--- src/rtl/tick_gen_pkg.sv ---
// tick_gen_pkg: shared widths, defaults and divisor arithmetic for the tick generator
package tick_gen_pkg;
  localparam int MIN_DIV_DEF = 2;
  function automatic int ch_w(input int n);
    return (n > 1) ? $clog2(n) : 1;
  endfunction
  function automatic logic [63:0] default_div(input logic [63:0] hz, input logic [63:0] rate);
    return hz / rate;
  endfunction
  function automatic logic [63:0] clamp_div(input logic [63:0] d, input logic [63:0] min_div);
    return (d < min_div) ? min_div : d;
  endfunction
  function automatic logic [63:0] accel_div(input logic [63:0] base, input int shift, input logic [63:0] min_div);
    return clamp_div(base - (base >> shift), min_div);
  endfunction
endpackage

--- src/rtl/tick_channel.sv ---
// tick_channel: one divider channel with shadowed divisor reload and accelerate
module tick_channel
  import tick_gen_pkg::*;
#(
  parameter int DIV_W = 32,
  parameter logic [DIV_W-1:0] DEFAULT_DIV = DIV_W'(10),
  parameter int MIN_DIV = MIN_DIV_DEF,
  parameter int ACCEL_SHIFT = 4
) (
  input  logic             clk,
  input  logic             rst_n,
  input  logic             en,
  input  logic             wr,
  input  logic [DIV_W-1:0] wr_div,
  input  logic             acc,
  output logic             tick,
  output logic             square,
  output logic             shadow_full
);
  logic [DIV_W-1:0] cnt, active_div, shadow, base, nxt_shadow;
  logic wrap, load;
  always_comb begin
    wrap = en && cnt == active_div - DIV_W'(1);
    load = shadow_full && (!en || wrap);
    base = shadow_full ? shadow : active_div;
    nxt_shadow = wr ? DIV_W'(clamp_div(64'(wr_div), 64'(MIN_DIV)))
                    : DIV_W'(accel_div(64'(base), ACCEL_SHIFT, 64'(MIN_DIV)));
  end
  // a new shadow write in the wrap cycle survives for the next wrap
  always_ff @(posedge clk) begin
    if (!rst_n) begin
      cnt <= '0;
      active_div <= DEFAULT_DIV;
      shadow <= '0;
      shadow_full <= 1'b0;
      tick <= 1'b0;
      square <= 1'b0;
    end else begin
      cnt <= (en && !wrap) ? cnt + DIV_W'(1) : '0;
      tick <= wrap;
      if (wrap) square <= ~square;
      if (load) active_div <= shadow;
      if (wr || acc) begin
        shadow <= nxt_shadow;
        shadow_full <= 1'b1;
      end else if (load) shadow_full <= 1'b0;
    end
  end
endmodule

--- src/rtl/tick_generator.sv ---
// tick_generator: multi-channel tick/square generator with runtime divisor config and accelerate
module tick_generator
  import tick_gen_pkg::*;
#(
  parameter int CLK_HZ = 50000000,
  parameter int NUM_CH = 4,
  parameter int DIV_W = 32,
  parameter int DEFAULT_RATE = 1,
  parameter int MIN_DIV = MIN_DIV_DEF,
  parameter int ACCEL_SHIFT = 4
) (
  input  logic                        clk,
  input  logic                        rst_n,
  input  logic [NUM_CH-1:0]           en,
  input  logic                        cfg_valid,
  output logic                        cfg_ready,
  input  logic [ch_w(NUM_CH)-1:0]     cfg_ch,
  input  logic [DIV_W-1:0]            cfg_div,
  input  logic [NUM_CH-1:0]           accel,
  output logic [NUM_CH-1:0]           tick,
  output logic [NUM_CH-1:0]           square
);
  localparam int CH_W = ch_w(NUM_CH);
  localparam logic [DIV_W-1:0] DEFAULT_DIV = DIV_W'(default_div(64'(CLK_HZ), 64'(DEFAULT_RATE)));
  logic [NUM_CH-1:0] full, wr, acc;
  logic [(1<<CH_W)-1:0] full_ext;
  logic xfer;
  // unused channel codes read as empty, so out-of-range writes are accepted and dropped
  always_comb begin
    full_ext = '0;
    full_ext[NUM_CH-1:0] = full;
    cfg_ready = !full_ext[cfg_ch];
    xfer = cfg_valid && cfg_ready;
  end
  for (genvar i = 0; i < NUM_CH; i++) begin : g_ch
    assign wr[i] = xfer && cfg_ch == CH_W'(i);
    assign acc[i] = accel[i] && !wr[i];
    tick_channel #(
      .DIV_W(DIV_W),
      .DEFAULT_DIV(DEFAULT_DIV),
      .MIN_DIV(MIN_DIV),
      .ACCEL_SHIFT(ACCEL_SHIFT)
    ) u_ch (
      .clk(clk),
      .rst_n(rst_n),
      .en(en[i]),
      .wr(wr[i]),
      .wr_div(cfg_div),
      .acc(acc[i]),
      .tick(tick[i]),
      .square(square[i]),
      .shadow_full(full[i])
    );
  end
endmodule

--- config.mk ---
export PLATFORM = asap7
export DESIGN_NAME = tick_generator
export DESIGN_NICKNAME = d
export VERILOG_FILES = /design/src/rtl/tick_gen_pkg.sv /design/src/rtl/tick_channel.sv /design/src/rtl/tick_generator.sv
export SDC_FILE = /design/constraint.sdc
export NUM_CORES = 1
export LEC_CHECK = 0
export ABC_AREA = 1
export BUFFER_PORTS_ARGS = -buffer_cell BUFx4_ASAP7_75t_R
export CAP_MARGIN = 10
export CORE_ASPECT_RATIO = 1.5
export CORE_MARGIN = 1.5
export CORE_UTILIZATION = 44
export CORNER = BC
export CTS_CLUSTER_SIZE = 14
export DETAILED_ROUTE_END_ITERATION = 6
export HOLD_SLACK_MARGIN = 2.0
export SETUP_SLACK_MARGIN = 50.0
export SYNTH_ARGS = -nofsm -noshare
export SYNTH_HDL_FRONTEND = slang
export SYNTH_SLANG_ARGS = --single-unit
--- constraint.sdc ---
# times in ps, capacitances in fF
create_clock -name clk -period 354 [get_ports clk]
set_input_delay 70.8 -clock clk [delete_from_list [all_inputs] [get_ports clk]]
set_output_delay 70.8 -clock clk [all_outputs]
set_load 0.5 [all_outputs]
Word level (Yosys, flattened, before mapping). Cells that the tools add are included.

Bits in registers: 396. Latch bits: 0. Bits in writable memories: 0. Bits in read-only memories: 0. Input port bits: 45. Memories: 0.

$add $sub $neg: 12. $mul: 0. Divide/modulo/power cells: 0. $lt $le $gt $ge: 6. Eq/ne operators: 7. Shift-type cells: 0. Muxes and demuxes: 23. Bitwise operators: 4. Reduce and logical (&&, ||, !) cells: 51.

Operator list (number): 32-bit two-way mux (13); 64-bit by 2-bit less-than comparator with 1-bit output, second input constant (4); 32-bit by 28-bit subtractor with 33-bit output (4); 32-bit by 1-bit adder with 32-bit output, second input constant (4); 32-bit == test (4); 32-bit by 1-bit subtractor with 32-bit output, second input constant (4); 32-bit by 2-bit less-than comparator with 1-bit output, second input constant (1); 1-bit logical AND (21); 1-bit logical NOT (13); 1-bit two-way mux (9); 1-bit logical OR (8); 2-bit AND reduction (4); 2-bit nonzero test (4); 2-bit == test, second input constant (2); 1-bit NOT (4); 2-bit by 3-bit less-than comparator with 1-bit output, second input constant (1); 1-bit binary-select mux with 2-bit select (1); 2-bit by 1-bit == test with 1-bit output, second input constant (1); 2-bit logical NOT (1).

Longest topological paths before layout.
Depth after elaboration: 9. Depth in mapped cells: 23.

By module. From an unflattened synthesis, not the netlist that was laid out.

Cells, all modules: 5756. Area total of the unflattened synthesis: 634.988 um2.

Modules (own cells, without submodules): tick_channel (times used 4, cells an instance 1432, area an instance 158.091 um2); tick_generator (times used 1, cells an instance 28, area an instance 2.624 um2).

Worst setup path before layout. Ideal clock, no wire load.

Kind: register to register. Start point: register g_ch[0].u_ch.shadow_full. End point: register g_ch[0].u_ch.shadow[0]. Library setup time: 13.9 ps. Arrival time: 349.6 ps. Slack: -9.5 ps. Stages on the path, launching flop included: 21. Cells stage by stage: DFFHQNx1 > BUFx6f > BUFx3 > NAND2x1 > NAND2x1 > INVx1 > NAND2x1 > FAx1 > INVx1 > OAI21x1 > NOR2x1 > OAI21x1 > NOR2x1 > OAI21x1 > AO21x1 > NAND2x1 > NAND2x1 > NOR3x1 > NAND3x1 > NAND3x1 > AOI21x1.

Longest elaborated chain between the ends: 8. Elaborated cells on any way between the ends: 13.

RTL lines: start, declared (RTL line tick_channel.sv:18) `output logic shadow_full`; start signal, assigned (RTL line tick_channel.sv:35) `shadow_full <= 1'b0;`; start signal, assigned (RTL line tick_channel.sv:45) `shadow_full <= 1'b1;`; start signal, assigned (RTL line tick_channel.sv:46) `end else if (load) shadow_full <= 1'b0;`; branches (longest 8 deep; another with 64-bit by 2-bit less-than comparator with 1-bit output); end signal, assigned (RTL line tick_channel.sv:44) `shadow <= nxt_shadow;`; end, declared (RTL line tick_channel.sv:20) `logic [DIV_W-1:0] cnt, active_div, shadow, base, nxt_shadow;`.

Several ways; the timed one is not identified. The select of a mux whose other input is x is not followed. A chain may end at the register's enable or synchronous reset.

Final worst setup path.
Start point: register g_ch[2].u_ch.shadow_full. End point: register g_ch[2].u_ch.shadow[0].

Longest elaborated chain between the ends: 8. Elaborated cells on any way between the ends: 13.

RTL lines (RTL line): start, declared (tick_channel.sv:18); start signal, assigned (tick_channel.sv:35); start signal, assigned (tick_channel.sv:45); start signal, assigned (tick_channel.sv:46); branches (longest 8 deep; another with 64-bit by 2-bit less-than comparator with 1-bit output); end signal, assigned (tick_channel.sv:44); end, declared (tick_channel.sv:20).

Several ways; the timed one is not identified. The select of a mux whose other input is x is not followed.

==> metrics.md <==
| Metric | Value |
|---|---|
| Commonest non-fill, non-tap cells in the layout | `BUFx3, NAND2x1, INVx1, NOR2x1, AOI21x1` |
| Vias in the first global route | `47,150` |
| Register bit total from synthesis | `just under 400` |
| Critical path, cell by cell | `BUFx3 -> BUFx4f -> BUFx6f -> NOR2x2 -> AOI21x1 -> XOR2x2 -> NOR2x2 -> NAND2x1 -> BUFx3 -> OAI21x1 -> AOI21x1 -> NAND2x1 -> XOR2x2 -> NOR2x1 -> NAND2x1 -> NOR3x1 -> AOI21x1 -> NAND2x1 -> AOI21x1` |
| Dpl hpwl | `between 10,000 and 15,000 um` |
| Post-route cell area | `approximately 810 um^2` |
| Reg2reg start | `g_ch[2].u_ch.shadow_full` |
| Period utilization | `104.4%` |
| CP delay by family, top | `simple AND/OR/NAND/NOR gates` |
| Power Density | `13,210 mW/mm^2` |
| H-Tree Level Count | `2` |
| Clock-pin slew on the worst setup and hold paths | `14 ps` |
| Max-slew headroom | `-15.78%` |
| Reg power frac | `about a fifth` |
| Most common cell after layout, fill and taps aside | `BUFx3` |
| Critical Path Start Type | `flip-flop` |
| Failing checks | `max-slew violations, negative setup slack` |
| Combinational power share | `about three fifths` |
| DRT Wirelength | `between 15,000 and 20,000 um` |
| CTS root buffer | `BUFx16f` |
| CP Capture Type | `flip-flop` |
| Fmax | `roughly 2700 MHz` |
| Final core occ | `about 57%` |
| Leakage | `575.9 nW` |
| DRC Markers | `0` |
| Data required, critical path | `around 410 ps` |
| Register area share after synthesis | `18.17%` |
| CTS Buffer Depth | `3` |
| Core Region | `about 0.0014 mm^2` |
| Critical path depth in cells | `19` |
| Sw power | `0.004322 W` |
| HP Class | `primary input to flip-flop` |
| Library cells used by synthesis | `44` |
| Final setup viols | `8` |
| CTS tree | `built` |
| Share of cells above drive strength 1 | `about two fifths` |
| R2r setup slk | `-15 ps` |
| Site row count | `~170` |
| Synthesized area | `~640 um^2` |
| Area leader, netlist | `DFFHQNx1` |
| Largest net degree at the start of global routing | `around 130` |
| Internal | `~0.0064 W` |
| Slew @ Worst Pin | `roughly 370 ps` |
| Post-DRT Antenna Nets | `0` |
| Net Sw Frac | `between 40% and 50%` |
| Ant diodes | `0` |
| Critical Path AT | `about 420 ps` |
| DIE HEIGHT | `about 50 um` |
| Top cell type's share of synthesized area | `around 18%` |
| Wirelength per Cell | `2.463 um` |
| Gate Count Post-Synth | `between 5,000 and 6,000` |
| Die area | `about 0.0017 mm^2` |
| WS Path Type | `flip-flop to flip-flop` |
| Final hold slack | `about 31 ps` |
| Fin nets | `slightly below 7,000` |
| Minimum clock period | `approximately 370 ps` |
| Slowest stage delay, CP | `about 50 ps` |
| Initial DRC count | `roughly 530` |
| I/O Pins | `54` |
| Top cells by area, synth | `DFFHQNx1, NAND2x1, NOR2x1, XOR2x2, AOI21x1` |
| Total GRT Usage | `12.44%` |
| Vias | `between 50,000 and 60,000` |
| Worst-skew pair later-pin latency | `roughly 70 ps` |
| Num CTS Buffers | `34` |
| Placed cell area | `around 740 um^2` |
| Layout Skew | `roughly 10 ps` |
| Worst Slack Setup Final | `-15.45 ps` |
| Synth Warn # | `1` |
| TritonRoute pass-1 iters | `4` |
| Die width | `34.03 um` |
| R2R depth | `19` |
| Starting Density | `44.40%` |
| R2R Path End | `g_ch[2].u_ch.shadow[0]` |
| Final count of pins violating max slew | `74` |
| Via density | `between 6 and 7` |
| CP Buf/Inv Count | `4` |
| Placer Congestion | `0.6250` |
| Status | `complete, but fails checks` |
| Syn Area/Cell | `roughly 0.11 um^2` |
| Clock power frac | `approximately 20%` |
| TritonCTS Sinks | `a little under 400` |
| PortBufs | `53` |
| Syn_nets | `~5,700` |
| CP startpoint | `g_ch[2].u_ch.shadow_full` |
| Worst Setup EP | `g_ch[2].u_ch.shadow[0]` |
| VDD IR-drop max | `roughly 7.0 mV` |
| First-pass GRT wire length | `26,210 um` |
| CP max FO | `4` |
| Count of final hold-check violations | `0` |
| Grt total ovfl | `0` |
| Max Cap Viol | `0` |
| RSZ-0062 raised after global routing | `true` |
| Slowest-stage cell, CP | `DFFHQNx3` |
| Area grow syn2layout | `27.91%` |
## power by group through the flow
| stage | logic [W] | clock network (W) | registers, W |
|---|---|---|---|
| 5_1_grt | 0.00675 | 0.00222 | 0.00204 |
| 6_report | 0.00655 | 0.00215 | 0.00204 |
| 4_1_cts | 0.00624 | 0.00217 | 0.00203 |
| 3_5_place_dp | 0.00606 | 0 | 0.00208 |
| 2_1_floorplan | 0.00430 | 0 | 0.00205 |
| 3_3_place_gp | 0.00604 | 0 | 0.00208 |
## layout make-up
type                       instances  area, um^2
fill                            7849       618.4
multi-input combinational       4259       489.3
timing repair buffer            1423       141.8
sequential                       396       115.8
inverter                         789       35.68
clock buffer                      61       17.35
tap                              428       12.48
clock inverter                     1      0.1458
timing repair inverter             1      0.1166
## logic make-up after synthesis
logic type / count (synthesis) / synth area share, %
simple gates: 2447 / 37.49
compound gates: 1333 / 24.06
buf+inv: 989 / 8.164
xor+xnor: 475 / 11.99
flops: 396 / 18.17
fa+ha+maj: 4 / 0.1285
## worst min-delay path by stage
stage	from	end	cells after the start
CTS	rst_n	g_ch[2].u_ch.cnt[0]	2
global placement	g_ch[2].u_ch.active_div[7]	g_ch[2].u_ch.active_div[7]	1
global route	rst_n	g_ch[2].u_ch.shadow[16]	2
detailed placement	g_ch[2].u_ch.active_div[7]	g_ch[2].u_ch.active_div[7]	1
finish	rst_n	g_ch[2].u_ch.shadow[11]	2
floorplan	g_ch[2].u_ch.active_div[7]	g_ch[2].u_ch.active_div[7]	1
## registers in the layout, summed over array words and instances, names as in the netlist
name	flops
g_ch.u_ch.shadow_full	4
g_ch.u_ch.tick	4
g_ch.u_ch.square	4
g_ch.u_ch.active_div	128
g_ch.u_ch.cnt	128
g_ch.u_ch.shadow	128
## layer usage
metal | global-route usage, % | vias to the layer above | routed length [um]
M7 | 0 | - | 3
M6 | 0 | 2 | 1
M5 | 2.371 | 4 | 479
M4 | 1.795 | 244 | 1097
M3 | 30.51 | 1768 | 10540
M2 | 24.46 | 28480 | 6002
M1 | - | 20570 | -
## cell usage after synthesis
cell type	instances
AND2x2	152
AND2x4	1
AND3x1	174
AND3x2	6
AND3x4	1
AND4x1	47
AND5x1	7
AO21x1	140
AO221x1	1
AO22x1	77
AOI211x1	4
AOI21x1	485
AOI22x1	8
BUFx12f	4
BUFx2	135
BUFx3	41
BUFx4	2
BUFx4f	5
BUFx6f	13
DFFHQNx1	396
FAx1	4
INVx1	779
INVx2	8
INVx3	1
INVx5	1
NAND2x1	926
NAND2x2	15
NAND3x1	200
NAND3x2	2
NOR2x1	765
NOR2x2	17
NOR3x1	74
NOR3x2	1
OA211x2	2
OA21x2	116
OA22x2	7
OAI21x1	448
OAI22x1	45
OR2x2	18
OR3x1	12
OR4x1	22
OR5x1	7
XNOR2x2	121
XOR2x2	354
## through the flow
step	TNS (ps)	setup slack, ps	instances	total power [W]
5_1_grt	-195.5	-25.77	7358	0.01102
2_1_floorplan	-0.05257	-0.05257	5644	0.006355
3_3_place_gp	-114.8	-19.69	6972	0.008119
6_report	-93.64	-15.45	7358	0.01074
3_5_place_dp	-115.3	-25.59	6972	0.008135
4_1_cts	-79.23	-15.85	7139	0.01043
## repair_timing
action                                  CTS  global route
hold buffers                              0             0
pin swaps                               197           366
endpoints found under the setup margin  393           393
resized for setup                       177           308
gates cloned                             16            28
setup buffers                            89           191
No activity file was read; power rests on OpenSTA's default activity.
